File: src/rtl/uart_tx_arbiter.sv
// Round-robin arbiter that shares one UART transmitter among NUM_REQ requesters,
// with optional per-grant bursts and a watchdog that abandons a stuck frame.
module uart_tx_arbiter #(
    parameter int NUM_REQ    = 4,
    parameter int DATA_WIDTH = 8,
    parameter int MAX_BURST  = 4,
    parameter int TIMEOUT    = 4096
) (
    input  logic                          clk,
    input  logic                          reset,
    input  logic [NUM_REQ-1:0]            req_valid,
    input  logic [NUM_REQ*DATA_WIDTH-1:0] req_data,
    output logic [NUM_REQ-1:0]            req_ack,
    output logic [DATA_WIDTH-1:0]         tx_din,
    output logic                          tx_start,
    input  logic                          tx_done_tick,
    output logic                          busy,
    output logic [$clog2(NUM_REQ)-1:0]    grant_id,
    output logic                          timeout_err
);
    localparam int IDX_W   = $clog2(NUM_REQ);
    localparam int CAND_W  = IDX_W + 1;
    localparam int BURST_W = $clog2(MAX_BURST + 1);
    localparam int WD_W    = $clog2(TIMEOUT + 1);

    localparam logic [IDX_W-1:0]   LAST_IDX   = IDX_W'(NUM_REQ - 1);
    localparam logic [BURST_W-1:0] BURST_LAST = BURST_W'(MAX_BURST - 1);
    localparam logic [WD_W-1:0]    WD_LIMIT   = WD_W'(TIMEOUT - 1);

    typedef enum logic [1:0] {
        IDLE,
        LAUNCH,
        WAIT
    } state_t;

    state_t                state_q, state_d;
    logic [IDX_W-1:0]      rr_ptr_q, rr_ptr_d;
    logic [BURST_W-1:0]    burst_cnt_q, burst_cnt_d;
    logic [WD_W-1:0]       watchdog_q, watchdog_d;
    logic [DATA_WIDTH-1:0] tx_din_d;
    logic [IDX_W-1:0]      grant_id_d;
    logic                  timeout_err_d;
    logic                  tx_start_d;
    logic [NUM_REQ-1:0]    req_ack_d;
    logic                  busy_d;
    logic [IDX_W-1:0]      next_ptr;

    logic [DATA_WIDTH-1:0] req_word [NUM_REQ];

    always_comb begin
        for (int i = 0; i < NUM_REQ; i++) begin
            req_word[i] = req_data[i*DATA_WIDTH +: DATA_WIDTH];
        end
    end

    // First pending requester at or above rr_ptr, wrapping past NUM_REQ-1.
    logic             sel_found;
    logic [IDX_W-1:0] sel_idx;
    logic [CAND_W-1:0] cand;

    always_comb begin
        sel_found = 1'b0;
        sel_idx   = '0;
        cand      = '0;
        for (int k = 0; k < NUM_REQ; k++) begin
            cand = {1'b0, rr_ptr_q} + CAND_W'(k);
            if (cand >= CAND_W'(NUM_REQ)) begin
                cand = cand - CAND_W'(NUM_REQ);
            end
            if (!sel_found && req_valid[cand[IDX_W-1:0]]) begin
                sel_found = 1'b1;
                sel_idx   = cand[IDX_W-1:0];
            end
        end
    end

    assign next_ptr = (grant_id == LAST_IDX) ? '0 : grant_id + 1'b1;

    always_comb begin
        // NOTE: every variable is given its default before the case so no path can infer a latch.
        state_d       = state_q;
        rr_ptr_d      = rr_ptr_q;
        burst_cnt_d   = burst_cnt_q;
        watchdog_d    = watchdog_q;
        tx_din_d      = tx_din;
        grant_id_d    = grant_id;
        timeout_err_d = 1'b0;

        unique case (state_q)
            IDLE: begin
                if (sel_found) begin
                    tx_din_d    = req_word[sel_idx];
                    grant_id_d  = sel_idx;
                    burst_cnt_d = '0;
                    state_d     = LAUNCH;
                end
            end
            LAUNCH: begin
                watchdog_d = '0;
                state_d    = WAIT;
            end
            WAIT: begin
                watchdog_d = watchdog_q + 1'b1;
                if (tx_done_tick) begin
                    if (req_valid[grant_id] && (burst_cnt_q < BURST_LAST)) begin
                        tx_din_d    = req_word[grant_id];
                        burst_cnt_d = burst_cnt_q + 1'b1;
                        state_d     = LAUNCH;
                    end else begin
                        rr_ptr_d = next_ptr;
                        state_d  = IDLE;
                    end
                end else if (watchdog_q == WD_LIMIT) begin
                    // The aborted word was already acked, so it is simply dropped.
                    timeout_err_d = 1'b1;
                    rr_ptr_d      = next_ptr;
                    state_d       = IDLE;
                end
            end
            default: begin
                state_d = IDLE;
            end
        endcase

        tx_start_d = (state_d == LAUNCH);
        req_ack_d  = tx_start_d ? (NUM_REQ'(1) << grant_id_d) : '0;
        busy_d     = (state_d != IDLE);
    end

    // NOTE: state registers use non-blocking assignments so every flop samples pre-edge values.
    always_ff @(posedge clk or posedge reset) begin
        if (reset) begin
            state_q     <= IDLE;
            rr_ptr_q    <= '0;
            burst_cnt_q <= '0;
            watchdog_q  <= '0;
            tx_din      <= '0;
            grant_id    <= '0;
            timeout_err <= 1'b0;
            tx_start    <= 1'b0;
            req_ack     <= '0;
            busy        <= 1'b0;
        end else begin
            state_q     <= state_d;
            rr_ptr_q    <= rr_ptr_d;
            burst_cnt_q <= burst_cnt_d;
            watchdog_q  <= watchdog_d;
            tx_din      <= tx_din_d;
            grant_id    <= grant_id_d;
            timeout_err <= timeout_err_d;
            tx_start    <= tx_start_d;
            req_ack     <= req_ack_d;
            busy        <= busy_d;
        end
    end

endmodule

File: config.mk
export PLATFORM = asap7
export DESIGN_NAME = uart_tx_arbiter
export DESIGN_NICKNAME = d
export VERILOG_FILES = /design/src/rtl/uart_tx_arbiter.sv
export SDC_FILE = /design/constraint.sdc
export NUM_CORES = 1
export LEC_CHECK = 0
export BUFFER_PORTS_ARGS = -buffer_cell BUFx2_ASAP7_75t_R
export CORE_UTILIZATION = 63
export CORNER = WC
export CTS_BUF_LIST = BUFx4_ASAP7_75t_R BUFx8_ASAP7_75t_R
export DETAILED_ROUTE_END_ITERATION = 10
export GPL_ROUTABILITY_DRIVEN = 0
export PLACE_DENSITY = 0.95
export RECOVER_POWER = 100
export SYNTH_ARGS = -nofsm -noshare
export SYNTH_HDL_FRONTEND = slang
export SYNTH_SLANG_ARGS = --single-unit
File: constraint.sdc
# times in ps, capacitances in fF
create_clock -name clk -period 675 [get_ports clk]
set_clock_uncertainty 15 [all_clocks]
set_input_delay 101.25 -clock clk [delete_from_list [all_inputs] [get_ports clk]]
set_output_delay 101.25 -clock clk [all_outputs]
set_load 0.5 [all_outputs]
File: asap7_excerpts/config.mk
# Some lines of asap7/config.mk
# A value set with ?= is a default, which the design's own settings replace.
export DONT_USE_CELLS          = *x1p*_ASAP7* *xp*_ASAP7*
export DONT_USE_CELLS          += SDF* ICG*
export PLACE_DENSITY ?= 0.60
export MIN_ROUTING_LAYER       ?= M2
export MIN_CLK_ROUTING_LAYER   ?= M4
export MAX_ROUTING_LAYER       ?= M7
File: asap7_excerpts/tech.lef
# Some lines of asap7/lef/asap7_tech_1x_201209.lef
LAYER M2
  TYPE ROUTING ;
  DIRECTION HORIZONTAL ;
  WIDTH 0.018 ;
  PITCH 0.045 0.036 ;
END M2
LAYER M3
  TYPE ROUTING ;
  DIRECTION VERTICAL ;
  PITCH 0.036 ;
  WIDTH 0.018 ;
END M3
LAYER M4
  TYPE ROUTING ;
  DIRECTION HORIZONTAL ;
  PITCH 0.048 ;
  WIDTH 0.024 ;
END M4
LAYER M5
  TYPE ROUTING ;
  DIRECTION VERTICAL ;
  PITCH 0.048 ;
  WIDTH 0.024 ;
END M5
LAYER M6
  TYPE ROUTING ;
  DIRECTION HORIZONTAL ;
  PITCH 0.064 ;
  WIDTH 0.032 ;
END M6
LAYER M7
  TYPE ROUTING ;
  DIRECTION VERTICAL ;
  PITCH 0.064 ;
  WIDTH 0.032 ;
  TYPE ROUTING ;
  DIRECTION VERTICAL ;
END M7
# Some lines of asap7/lef/asap7sc7p5t_28_R_1x_220121a.lef
SITE asap7sc7p5t
  CLASS CORE ;
  SIZE 0.054 BY 0.270 ;
END asap7sc7p5t
File: asap7_excerpts/setRC.tcl
# Some lines of asap7/setRC.tcl
# Resistance in kohm and capacitance in fF, per um of wire. Final timing uses extracted values instead.
set_layer_rc -layer M2 -resistance 4.62311E-02 -capacitance 1.84542E-01
set_layer_rc -layer M3 -resistance 3.63251E-02 -capacitance 1.53955E-01
set_layer_rc -layer M4 -resistance 2.03083E-02 -capacitance 1.89434E-01
set_layer_rc -layer M5 -resistance 1.93005E-02 -capacitance 1.71593E-01
set_layer_rc -layer M6 -resistance 1.18619E-02 -capacitance 1.76146E-01
set_layer_rc -layer M7 -resistance 1.25311E-02 -capacitance 1.47030E-01
set_wire_rc -signal -resistance 3.23151E-02 -capacitance 1.73323E-01
set_wire_rc -clock -resistance 5.13971E-02 -capacitance 1.44549E-01
File: asap7_excerpts/cells.lib
/* Excerpt of the cell library that the flow read, with its values unchanged. Cells: for some kinds
   of gate, the type with the most instances after synthesis of the first run. Some cells of the
   worst setup path after synthesis of the first run are included. Delay tables are given for some
   arcs of that path, cut to the rows and columns near its slews and loads. Of an arc's conditions,
   only those that set its delay on the path are kept. Further tables are examples, with their first
   few index points only. Units and nominal conditions, the same in each file, are given once. Other
   cells, attributes and tables are omitted. */
/* asap7/lib/NLDM/asap7sc7p5t_AO_RVT_SS_nldm_211120.lib.gz */
library (asap7sc7p5t_AO_RVT_SS_nldm_211120) {
  delay_model : table_lookup;
  capacitive_load_unit (1,ff);
  leakage_power_unit : "1pW";
  time_unit : "1ps";
  voltage_unit : "1V";
  nom_temperature : 100;
  nom_voltage : 0.63;
  operating_conditions (PVT_0P63V_100C) {
    process : 1;
    temperature : 100;
    voltage : 0.63;
  }
  lu_table_template (delay_template_7x7_x1) {
    variable_1 : input_net_transition;
    variable_2 : total_output_net_capacitance;
  }
  cell (AO32x1_ASAP7_75t_R) {
    area : 0.11664;
    pin (Y) {
      direction : output;
      function : "(A1 * A2 * A3) + (B1 * B2)";
      timing () {
        related_pin : "A3";
        timing_sense : positive_unate;
        timing_type : combinational;
        when : "(A1 * A2 * B1 * !B2)";
        cell_rise (delay_template_7x7_x1) {
          index_1 ("10, 20");
          index_2 ("0.72, 1.44, 2.88");
          values ( \
            "34.5884, 40.4984, 50.7772", \
            "36.7287, 42.633, 52.9088" \
          );
        }
      }
    }
    pin (A1) {
      direction : input;
      capacitance : 0.466978;
    }
    pin (A2) {
      direction : input;
      capacitance : 0.382854;
    }
    pin (A3) {
      direction : input;
      capacitance : 0.431154;
    }
    pin (B1) {
      direction : input;
      capacitance : 0.415392;
    }
    pin (B2) {
      direction : input;
      capacitance : 0.373094;
    }
  }
}
/* asap7/lib/NLDM/asap7sc7p5t_INVBUF_RVT_SS_nldm_220122.lib.gz */
library (asap7sc7p5t_INVBUF_RVT_SS_nldm_211120) {
  cell (INVx1_ASAP7_75t_R) {
    area : 0.04374;
    leakage_power () {
      value : 707.158;
    }
    pin (Y) {
      direction : output;
      function : "!A";
    }
    pin (A) {
      direction : input;
      capacitance : 0.578766;
    }
  }
}
/* asap7/lib/NLDM/asap7sc7p5t_OA_RVT_SS_nldm_211120.lib.gz */
library (asap7sc7p5t_OA_RVT_SS_nldm_211120) {
  lu_table_template (delay_template_7x7_x1) {
    variable_1 : input_net_transition;
    variable_2 : total_output_net_capacitance;
  }
  cell (OA211x2_ASAP7_75t_R) {
    area : 0.11664;
    leakage_power () {
      value : 2244.72;
    }
    pin (Y) {
      direction : output;
      function : "(A1 * B * C) + (A2 * B * C)";
    }
    pin (A1) {
      direction : input;
      capacitance : 0.452518;
    }
    pin (A2) {
      direction : input;
      capacitance : 0.481403;
    }
    pin (B) {
      direction : input;
      capacitance : 0.364942;
    }
    pin (C) {
      direction : input;
      capacitance : 0.375156;
    }
  }
  cell (OA21x2_ASAP7_75t_R) {
    area : 0.10206;
    pin (Y) {
      direction : output;
      function : "(A1 * B) + (A2 * B)";
      timing () {
        related_pin : "A2";
        timing_sense : positive_unate;
        timing_type : combinational;
        cell_rise (delay_template_7x7_x1) {
          index_1 ("10, 20, 40");
          index_2 ("1.44, 2.88");
          values ( \
            "31.1378, 36.9426", \
            "34.4244, 40.1702", \
            "40.7443, 46.4653" \
          );
        }
      }
    }
    pin (A1) {
      direction : input;
      capacitance : 0.513005;
    }
    pin (A2) {
      direction : input;
      capacitance : 0.542924;
    }
    pin (B) {
      direction : input;
      capacitance : 0.531608;
    }
  }
}
/* asap7/lib/NLDM/asap7sc7p5t_SEQ_RVT_SS_nldm_220123.lib */
library (asap7sc7p5t_SEQ_RVT_SS_nldm_220123) {
  lu_table_template (delay_template_7x7) {
    variable_1 : input_net_transition;
    variable_2 : total_output_net_capacitance;
  }
  power_lut_template (passive_power_template_7x1) {
    variable_1 : input_transition_time;
  }
  cell (DFFASRHQNx1_ASAP7_75t_R) {
    area : 0.37908;
    leakage_power () {
      value : 4004.39;
    }
    pin (QN) {
      direction : output;
      function : "IQN";
      timing () {
        related_pin : "CLK";
        timing_sense : non_unate;
        timing_type : rising_edge;
        cell_fall (delay_template_7x7) {
          index_1 ("5, 10");
          index_2 ("0.72, 1.44");
          values ( \
            "80.3453, 89.6984", \
            "82.1774, 91.5516" \
          );
        }
      }
    }
    pin (CLK) {
      direction : input;
      capacitance : 0.433982;
      internal_power () {
        when : "(!D * !RESETN * !SETN * !QN)";
        rise_power (passive_power_template_7x1) {
          index_1 ("5, 10, 20");
          values ( \
            "0.212268, 0.210696, 0.208206" \
          );
        }
      }
    }
    pin (D) {
      direction : input;
      capacitance : 0.527811;
    }
    pin (RESETN) {
      direction : input;
      capacitance : 0.704025;
    }
    pin (SETN) {
      direction : input;
      capacitance : 1.02641;
    }
    ff (IQN,IQNN) {
      clear : "!SETN";
      clocked_on : "CLK";
      next_state : "!D";
      preset : "!RESETN";
    }
  }
}
/* asap7/lib/NLDM/asap7sc7p5t_SIMPLE_RVT_SS_nldm_211120.lib.gz */
library (asap7sc7p5t_SIMPLE_RVT_SS_nldm_211120) {
  lu_table_template (delay_template_7x7_x1) {
    variable_1 : input_net_transition;
    variable_2 : total_output_net_capacitance;
  }
  cell (AND2x4_ASAP7_75t_R) {
    area : 0.1458;
    pin (Y) {
      direction : output;
      function : "(A * B)";
      timing () {
        related_pin : "B";
        timing_sense : positive_unate;
        timing_type : combinational;
        cell_rise (delay_template_7x7_x1) {
          index_1 ("40, 80");
          index_2 ("5.76, 11.52");
          values ( \
            "43.4613, 53.421", \
            "52.425, 62.5623" \
          );
        }
      }
    }
    pin (A) {
      direction : input;
      capacitance : 0.952813;
    }
    pin (B) {
      direction : input;
      capacitance : 0.914873;
    }
  }
  cell (NAND2x1_ASAP7_75t_R) {
    area : 0.08748;
    leakage_power () {
      value : 1019.9;
    }
    pin (Y) {
      direction : output;
      function : "(!A) + (!B)";
    }
    pin (A) {
      direction : input;
      capacitance : 0.924899;
    }
    pin (B) {
      direction : input;
      capacitance : 0.924444;
    }
  }
  cell (OR4x1_ASAP7_75t_R) {
    area : 0.10206;
    leakage_power () {
      value : 1032.95;
    }
    pin (Y) {
      direction : output;
      function : "(A) + (B) + (C) + (D)";
    }
    pin (A) {
      direction : input;
      capacitance : 0.553988;
    }
    pin (B) {
      direction : input;
      capacitance : 0.50988;
    }
    pin (C) {
      direction : input;
      capacitance : 0.505853;
    }
    pin (D) {
      direction : input;
      capacitance : 0.524946;
    }
  }
}
======== The excerpt's cells in the synthesized netlist of the first run ========
instances and area
  library cell                   number  area of all instances (um2)
  INVx1                          57      2.493
  OA211x2                        55      6.415
  DFFASRHQNx1                    36      13.647
  OR4x1                          22      2.245
  NAND2x1                        20      1.750
  AO32x1                         10      1.166
  OA21x2                         10      1.021
  AND2x4                         1       0.146
  types not in the excerpt (28)  124     13.078
  all cells                      335     41.961

======== Slew, load and delay along the worst setup path after synthesis of the first run ========
Ideal clock, no wire load.
start of the path
  kind .................................... register to register
  launch clock arrival .................... 0.0 ps
arc by arc
  library cell  pins       edge in and out  input transition (ps)  load capacitance (fF)  cell delay (ps)
  DFFASRHQNx1   CLK -> QN  rise -> fall     0.0                    1.12                   83.7
  BUFx6f        A -> Y     fall -> fall     40.5                   5.50                   38.9
  INVx1         A -> Y     fall -> rise     17.2                   4.50                   38.6
  AND2x4        B -> Y     rise -> rise     67.5                   7.73                   53.1
  AND5x2        B -> Y     rise -> rise     36.0                   2.51                   62.9
  BUFx3         A -> Y     rise -> rise     33.0                   5.71                   41.8
  OA21x2        A2 -> Y    rise -> rise     33.4                   0.43                   34.6
  AO32x1        A3 -> Y    rise -> rise     12.9                   0.59                   34.1
  BUFx3         A -> Y     rise -> rise     20.3                   0.53                   24.9
end of the path
  data arrival time ....................... 412.7 ps
  data required time ...................... 627.0 ps
  setup slack ............................. 214.3 ps

==> results of run 1 <==
==> metal layers <==
layer / up-vias / GRT usage [%]
M1: 1301 / -
M4: 49 / 4.03
M7: - / 0
M3: 327 / 22.5
M5: 0 / 3.19
M6: 0 / 0
M2: 1870 / 23.5
==> cell type report <==
class | count | share of cell area, %
Clock inverter | 2 | 0.369
Clock buffer | 6 | 1.45
Timing Repair Buffer | 58 | 8.92
Tap cell | 58 | 3.57
Inverter | 62 | 5.88
Sequential cell | 36 | 28.8
Tie cell | 36 | 3.32
Multi-Input combinational cell | 206 | 47.7
==> cells by family after synthesis <==
kind of cell | Yosys count
compound gates | 120
simple gates | 85
other cells | 1
xor+xnor | 1
flops | 36
buf+inv | 92
==> power by group through the flow <==
stage / Sequential, mW / Clock, mW / Combinational, mW
floorplan: 0.0723 / 0 / 0.172
global placement: 0.0758 / 0 / 0.174
detailed placement: 0.0757 / 0 / 0.177
CTS: 0.0747 / 0.0335 / 0.177
global route: 0.0754 / 0.0353 / 0.186
finish: 0.0745 / 0.0333 / 0.179
==> state kept, by name (all words and copies together), names as in the netlist <==
register / flops
tx_din: 8
grant_id: 2
tx_start: 1
burst_cnt_q: 3
state_q: 1
watchdog_q: 13
timeout_err: 1
req_ack: 4
rr_ptr_q: 2
busy: 1
==> how the worst min path moves through the flow <==
stage	from	depth (start not counted)	endpoint
2_1_floorplan	burst_cnt_q[1]	1	burst_cnt_q[1]
3_3_place_gp	burst_cnt_q[1]	1	burst_cnt_q[1]
3_5_place_dp	burst_cnt_q[1]	1	burst_cnt_q[1]
4_1_cts	tx_done_tick	3	state_q[1]
5_1_grt	tx_done_tick	3	state_q[1]
6_report	tx_done_tick	3	state_q[1]
==> layout by cell type (no fill, tap or decap), types with 2 or more instances in the layout <==
| cell type | synthesis | layout |
|---|---|---|
| AND2x2 | 3 | 4 |
| AND3x1 | 11 | 11 |
| AO211x2 | 3 | 3 |
| AO21x1 | 14 | 14 |
| AO32x1 | 10 | 10 |
| AOI211x1 | 3 | 3 |
| AOI21x1 | 6 | 6 |
| BUFx2 | 10 | 58 |
| BUFx4 | 0 | 5 |
| DFFASRHQNx1 | 36 | 36 |
| INVx1 | 57 | 59 |
| INVx2 | 3 | 2 |
| INVx3 | 2 | 2 |
| NAND2x1 | 20 | 20 |
| NOR2x1 | 9 | 9 |
| OA211x2 | 55 | 55 |
| OA21x2 | 10 | 10 |
| OAI21x1 | 14 | 14 |
| OR2x2 | 2 | 2 |
| OR3x1 | 9 | 9 |
| OR4x1 | 22 | 22 |
| OR4x2 | 4 | 4 |
| TIEHIx1 | 1 | 36 |
==> worst max-delay path, stage by stage (launching register included) <==
cell and delay (ps):
DFFASRHQNx1 144, AND2x2 124, AND5x2 114, NOR2x2 53, INVx2 41, AND3x1 45
==> metrics by stage <==
stage               total power [mW]  hold WS [ps]  utilization, %  std cells  setup slack [ps]
finish                         0.287          58.7            74.7        464               104
global route                   0.297          55.6            74.7        464              87.7
CTS                            0.286          57.3            74.9        464               156
detailed placement             0.253          69.0            73.5        456               147
global placement               0.250          68.4            73.5        456               159
floorplan                      0.244          65.3               -        370               214
==> metrics, run 1 <==
final hold violation count 0; simple-gate area share of the yosys netlist 19.8%; Floorplan Core Area 63.4 sq um; Critical Path AT 610 ps; sequential share of power 25.9%; worst reg-to-reg path cell count 5; Post-synth ARST share 100%; Setup Total Neg Slack 0 ps; Iteration-0 DRC Markers 67; Area after DPL between 40 and 50 sq um; Final Setup Violations 0; commonest cells in the netlist INVx1 (57), OA211x2 (55), DFFASRHQNx1 (36), OR4x1 (22), NAND2x1 (20); Root Buffer BUFx4; multi-input combinational cell area 22.6 sq um; Clock transition at path regs between 30 and 40 ps; Leak 438 nW; Compound-Gate Fraction of Synth Area 33.8%; fraction of layout cells with a size suffix above 1 37.4%; worst-skew pair later-pin latency slightly above 80 ps; H-tree depth 2; Yosys top cell area share 32.5%; Rel. slew slack -45.9%; die width 10.2 um; CP required 714 ps; #FFs+latches synth 36; Post-CTS Hold Fix Bufs 0; Port-buffer cells 55; wire length on M2 276 um; Peak VDD IR 1.67 mV; violated checks slew limit; Clock power frac between 10% and 20%; Detailed Place HPWL 667 um; DIE HEIGHT 10.2 um; maxcap violations 0; Gate power share between 60% and 70%; WL final 925 um; post-route ant nets 0; area leader, netlist DFFASRHQNx1; Setup Fix Bufs, Post-CTS 0; Fmax around 1.8 GHz; max-slew violation count 37; Overflow after GRT 0; CP Launch Point tx_start; Synth Cell Area 42.0 sq um; Reg2Reg Setup Slack between 100 and 150 ps; Die ar. 103 sq um; Setup crit end req_ack[3]; Diodes inserted 0; DR WL/cell 1.99 um; largest net degree at the start of global routing 37; Synth Warn # 1; CTS Buffer Depth 2; P_int 0.162 mW; Rows 29; routed wl M4 142 um; largest cells by area after synthesis DFFASRHQNx1 (33%), OA211x2 (15%), INVx1 (5.9%); Initial Utilization around two thirds; CTS tree built; DRC errors left 0; Syn Area/Cell about 0.13 sq um; Final Cycle Share 84.6%; Finished Cell Area ~47 sq um; critical path class register to register; Area Growth Syn to Fin 12.9%; total CTS buffers 5; Synth Flop Type DFFASRHQNx1; Reg area 13.6 sq um; # nets final 444; xor-xnor portion of the synthesized cell area 0.382%; P_sw 0.125 mW; status finished, violations left; Top Metal Used M5; critical path fanouts, max 26; Pwr Density 6060 mW/mm^2; sequential element share of the synthesized area 32.5%; total iterations of the first detailed-routing run 4; post-synthesis adder-cell area fraction 0%; post-synthesis cell count 335; global-route usage over all layers 10.9%; fillers 312; first-pass GRT wire length between 1 and 1.5 mm; Reg-to-Reg Start tx_start; largest family of logic cells by synthesized area compound AO/OA/AOI/OAI gates; measured slew at the worst slew-check pin 467 ps; CP Capture Type register; Via density 7.64; CTS resizes 0; post-synth cell types 36; Startpoint Class register; final worst path period need 571 ps; RSZ-0062 raised after global routing no; switch share 43.4%; I/O pin count 56; dominant cell by count in the synthesized netlist INVx1; vias in the first global route 3,198; # clock sinks 36; Worst Hold Class primary input to register; Critical R2R Capture req_ack[3]; M3 wire len 466 um; DR vias around 3,500
Note: power is estimated with default switching activity, not from simulation.
==> run 2, diff against run 1 <==
CORE_UTILIZATION = 53   (was 63)
PLACE_DENSITY = 0.89   (was 0.95)
clock period = 520 ps   (was 675 ps; I/O delays follow)
==> run 2 against run 1 <==
The flow still finishes with violations (slew limit). First-iteration DRC count grew 120%. Combinational power grew 35%. Core utilization shrank 11 points. Final area grew 2.6%. Count of clock-buffer cells in the layout is the same. Clock power grew 18%. Critical path depth grew 1. Total power grew 31%. Routed wire length shrank 0.11%. Critical endpoint unchanged. Largest cell class unchanged.
==> metrics, run 2 (synthesis gave the netlist of run 1 again) <==
status finished, violations left; max reg flops 13 (unchanged); Port-buffer cells 55 (unchanged); Final Setup Violations 0 (unchanged); Startpoint Class register; Rows 32 (+10%); max-slew violation count 37 (unchanged); DR WL/cell 1.91 um (-4.4%); critical path fanouts, max 9 (-65%); Root Buffer BUFx4; H-tree depth 2 (unchanged); # nets final 459 (+3.4%); post-route ant nets 0 (unchanged); final worst path period need 467 ps (-105 ps); placed insts 477 (+4.6%); Via density 7.40 (-3.2%); Fmax 2.14 GHz (+22%); largest net degree at the start of global routing 37 (unchanged); Setup Fix Bufs, Post-CTS 0 (unchanged); setup slack after layout 53.3 ps (-50.4 ps); # clock sinks 36 (unchanged); CP Capture Type register; fraction of layout cells with a size suffix above 1 39.7% (+2.2 points); global-route usage over all layers 9.58% (-1.3 points); Setup crit end req_ack[3]; commonest non-fill, non-tap cells in the layout BUFx2 (71), INVx1 (59), OA211x2 (55); Detailed Place HPWL 698 um (+4.6%); Initial Utilization 54.8% (-11 points); Post-CTS Hold Fix Bufs 0 (unchanged); Reg2Reg Setup Slack 53 ps (-50 ps); first-pass GRT wire length 1.52 mm (+4.9%); Peak VDD IR 2.59 mV (+55%); Clock transition at path regs 33 ps (-2 ps); Floorplan Core Area 76.5 sq um (+21%); DR vias 3,590 (+1.2%); CTS Buffer Depth 2 (unchanged); setup slack at placement 47.1 ps (-100 ps); Pwr Density 7720 mW/mm^2 (+27%); Overflow after GRT 0 (unchanged); Reg-to-Reg Start rr_ptr_q[1]; worst-skew pair later-pin latency 82 ps (about the same); Leak 457 nW (+4.3%); Largest regs watchdog_q: 13 flops, tx_din: 8 flops, req_ack: 4 flops; commonest non-fill, non-tap cell in the layout BUFx2; I/O pin count 56 (unchanged); CP Launch Point rr_ptr_q[1]; Die ar. 119 sq um (+15%); total CTS buffers 5 (unchanged); RSZ-0062 raised after global routing no; CP required 560 ps (-153 ps); Final Cycle Share 89.7% (+5.1 points); total iterations of the first detailed-routing run 4 (unchanged); critical path class register to register; Largest Register watchdog_q; measured slew at the worst slew-check pin 465 ps (-1.58 ps); fillers 428 (+37%); maxcap violations 0 (unchanged); Critical Path AT 507 ps (-103 ps); Setup Total Neg Slack 0 ps (unchanged); Diodes inserted 0 (unchanged); Rel. slew slack -45.4% (+0.49 points); CTS tree built; DIE HEIGHT 10.9 um (+7.2%); Final Non-Filler Cells 485 (+4.5%); Critical R2R Capture req_ack[3]; die width 10.9 um (+7.2%); Worst Hold Class primary input to register; DRC errors left 0 (unchanged); violated checks slew limit; vias in the first global route 3,326 (+4.0%); final hold violation count 0 (unchanged); Iteration-0 DRC Markers 150 (+120%); worst reg-to-reg path cell count 6 (+1); Area Growth Syn to Fin 15.9%; WL final 924 um (-0.11%); Hold Startpoint tx_done_tick; CTS resizes 0 (unchanged)
## run 2: area by class of cell
cell class	instances	area (sq um)	share of cell area, %
clock inverter	2	0.131	0.270
tap	64	1.87	3.84
sequential	36	13.6	28.1
tie	36	1.57	3.24
multi-input combinational	206	22.7	46.6
clock buffer	6	0.612	1.26
timing repair buffer	73	5.35	11.0
inverter	62	2.78	5.73
## run 2: where the power goes
group | switching, mW | internal (mW)
Sequential | 0.0133 | 0.0812
Combinational | 0.126 | 0.115
Clock | 0.0219 | 0.0173
Total | 0.161 | 0.214
## run 2: worst min-delay path by stage
stage                     cells past startpoint        endpoint  slack, ps
after floorplan                               1  burst_cnt_q[1]         65
after global placement                        1  burst_cnt_q[1]         69
after detailed placement                      1  burst_cnt_q[1]         74
after CTS                                     3      state_q[1]         33
after global routing                          3      state_q[1]         32
final                                         3      state_q[1]         35
## run 2: layer usage
layer / vias to the layer above / part of all wire (%) / wire (um) / track usage (%)
M7: - / 0 / 0 / 0
M6: 0 / 0 / 0 / 0
M2: 1858 / 32 / 297 / 21.1
M4: 53 / 15 / 137 / 3.48
M1: 1331 / - / - / -
M3: 348 / 49 / 449 / 19.0
M5: 0 / 4.2 / 39 / 3.16
## run 2: stage by stage
stage               total power [mW]  area [sq um]  utilization, %  hold slack [ps]
global placement               0.331          47.9            62.6             69.0
global route                   0.389          48.6            63.5             32.3
floorplan                      0.317          43.5               -             65.3
finish                         0.375          48.6            63.5             34.6
detailed placement             0.335          47.9            62.6             74.1
CTS                            0.374          48.7            63.6             32.9
## run 2: critical path: stages (launching register included)
cell	delay, ps
DFFASRHQNx1	120
INVx1	44
AO21x1	48
AOI211x1	91
AOI21x1	45
INVx1	34
AND3x1	40
==> run 3, diff against run 2 <==
CORE_ASPECT_RATIO = 0.5   (was default)
==> run 3 against run 2 <==
Largest power group unchanged. Register-to-register slack about the same. Count of clock-buffer cells in the layout unchanged. Critical path depth did not move. Core utilization down 2.1 points. Fmax is 0.20% lower. Routed wire length decreased by 4.3%. Combinational power barely moved. First-iteration DRC count down 39%. Sequential power increased by 0.6%. The flow still finishes with violations (slew limit). Worst setup slack lost 0.94 ps. Clock power about the same. Die area up 1.8%.
==> metrics, run 3 (synthesis gave the netlist of run 1 again) <==
status finished, violations left; violated checks slew limit; critical path class register to register; largest net degree at the start of global routing 37 (unchanged); CP max stage cell DFFASRHQNx1; maxcap violations 0 (unchanged); Setup Fix Bufs, Post-CTS 0 (unchanged); Final Setup Violations 0 (unchanged); Rel. slew slack -47.1% (-1.7 points); DR vias 3,453 (-3.8%); Root Buffer BUFx4; Via density 7.46 (+0.75%); Reg-to-Reg Start grant_id[0]; CP Capture Type register; delay of the slowest critical-path stage 132 ps (+12 ps); post-route ant nets 0 (unchanged); setup slack after layout 52.4 ps (-0.936 ps); Overflow after GRT 0 (unchanged); Final Cycle Share 89.9% (+0.18 points); fraction of layout cells with a size suffix above 1 39.1% (-0.58 points); total iterations of the first detailed-routing run 4 (unchanged); commonest non-fill, non-tap cells in the layout BUFx2 (68), INVx1 (59), OA211x2 (55); Diodes inserted 0 (unchanged); Setup Total Neg Slack 0 ps (unchanged); Port-buffer cells 55 (unchanged); Critical R2R Capture req_ack[1]; global-route usage over all layers 8.92% (-0.66 points); CP Launch Point grant_id[0]; DIE HEIGHT 8.29 um (-24%); Final Non-Filler Cells 463 (-4.5%); Pwr Density 7800 mW/mm^2 (+1.1%); Peak VDD IR 3.48 mV (+35%); crit-path cells INVx3 > AO211x2 > AND5x2 > NOR2x2 > INVx1 > AND3x1; Setup crit end req_ack[1]; WL final 884 um (-4.3%); Leak 450 nW (-1.4%); worst reg-to-reg path cell count 6 (unchanged); Floorplan Core Area 77.8 sq um (+1.7%); Clock transition at path regs 33 ps (about the same); die width 14.6 um (+34%); CP required 557 ps (-3 ps); Area Growth Syn to Fin 13.9%; Iteration-0 DRC Markers 92 (-39%); # nets final 455 (-0.87%); Detailed Place HPWL 657 um (-5.9%); vias in the first global route 3,136 (-5.7%); RSZ-0062 raised after global routing no; max-slew violation count 37 (unchanged); Startpoint Class register; H-tree depth 2 (unchanged); Die ar. 121 sq um (+1.8%); total CTS buffers 5 (unchanged); fillers 437 (+2.1%); placed insts 455 (-4.6%); Reg2Reg Setup Slack 52 ps (about the same); worst-skew pair later-pin latency 80 ps (-2 ps); Rows 23 (-28%); measured slew at the worst slew-check pin 471 ps (+5.50 ps); Largest Register watchdog_q; final worst path period need 468 ps (+0.936 ps); CTS tree built; Initial Utilization 53.9% (-0.90 points); Critical Path AT 505 ps (-2 ps); final hold violation count 0 (unchanged); DR WL/cell 1.91 um (+0.22%); Post-CTS Hold Fix Bufs 0 (unchanged); Worst Hold Class primary input to register; CTS Buffer Depth 2 (unchanged); first-pass GRT wire length 1.40 mm (-7.8%); # clock sinks 36 (unchanged); Fmax 2.14 GHz (-0.20%); I/O pin count 56 (unchanged); CTS resizes 0 (unchanged); setup slack at placement 60.8 ps (+13.8 ps); commonest non-fill, non-tap cell in the layout BUFx2; Largest regs watchdog_q: 13 flops, tx_din: 8 flops, req_ack: 4 flops; max reg flops 13 (unchanged); DRC errors left 0 (unchanged); critical path fanouts, max 11 (+2)
run 3: changes by cell type in the layout (fill, tap and decap cells not counted), sizes merged:
cell and delta:
BUF -4
run 3: layer usage:
| metal | up-vias | GRT usage (%) | wire [um] |
|---|---|---|---|
| M6 | 0 | 0 | 0 |
| M4 | 45 | 2.63 | 106 |
| M3 | 239 | 18.9 | 444 |
| M1 | 1323 | - | - |
| M5 | 0 | 3.05 | 43 |
| M2 | 1846 | 18.8 | 289 |
| M7 | - | 0 | 0 |
run 3: worst min-delay path by stage:
stage / start / end / depth (start not counted) / slack, ps
after floorplan: burst_cnt_q[1] / burst_cnt_q[1] / 1 / 65
after global placement: burst_cnt_q[1] / burst_cnt_q[1] / 1 / 69
after detailed placement: burst_cnt_q[1] / burst_cnt_q[1] / 1 / 70
after CTS: tx_done_tick / state_q[1] / 3 / 37
after global routing: tx_done_tick / state_q[1] / 3 / 37
final: tx_done_tick / state_q[1] / 3 / 40
run 3: final cells by class:
class	count	area (sq um)	share of cell area, %
clock inverters	2	0.131	0.275
tie cells	36	1.57	3.29
well taps	46	1.34	2.81
flip-flops and latches	36	13.6	28.6
inverters	62	2.78	5.83
multi-input cells	206	22.7	47.4
repair buffers	69	5.04	10.6
clock buffers	6	0.612	1.28
run 3: metrics by stage:
step / cell area (sq um) / hold slack [ps] / total power [mW] / utilization (%)
final: 47.8 / 40.0 / 0.373 / 61.4
after global routing: 47.8 / 37.2 / 0.387 / 61.4
after CTS: 47.8 / 36.8 / 0.372 / 61.5
after detailed placement: 47.1 / 69.7 / 0.333 / 60.5
after global placement: 47.1 / 69.2 / 0.331 / 60.5
after floorplan: 43.5 / 65.3 / 0.317 / -
run 3: worst max-delay path: cells and delay by family (launching register included):
family / cells / cell delay, ps
compound gates: 1 / 51
buf+inv: 2 / 75
flops: 1 / 132
simple gates: 3 / 165
run 3: power by group:
group          switching, mW  leakage [nW]  internal [mW]  total (mW)
sequential            0.0139          75.2         0.0812      0.0952
combinational          0.124           364          0.114       0.238
clock                 0.0221          11.7         0.0173      0.0394
total                  0.160           450          0.212       0.373
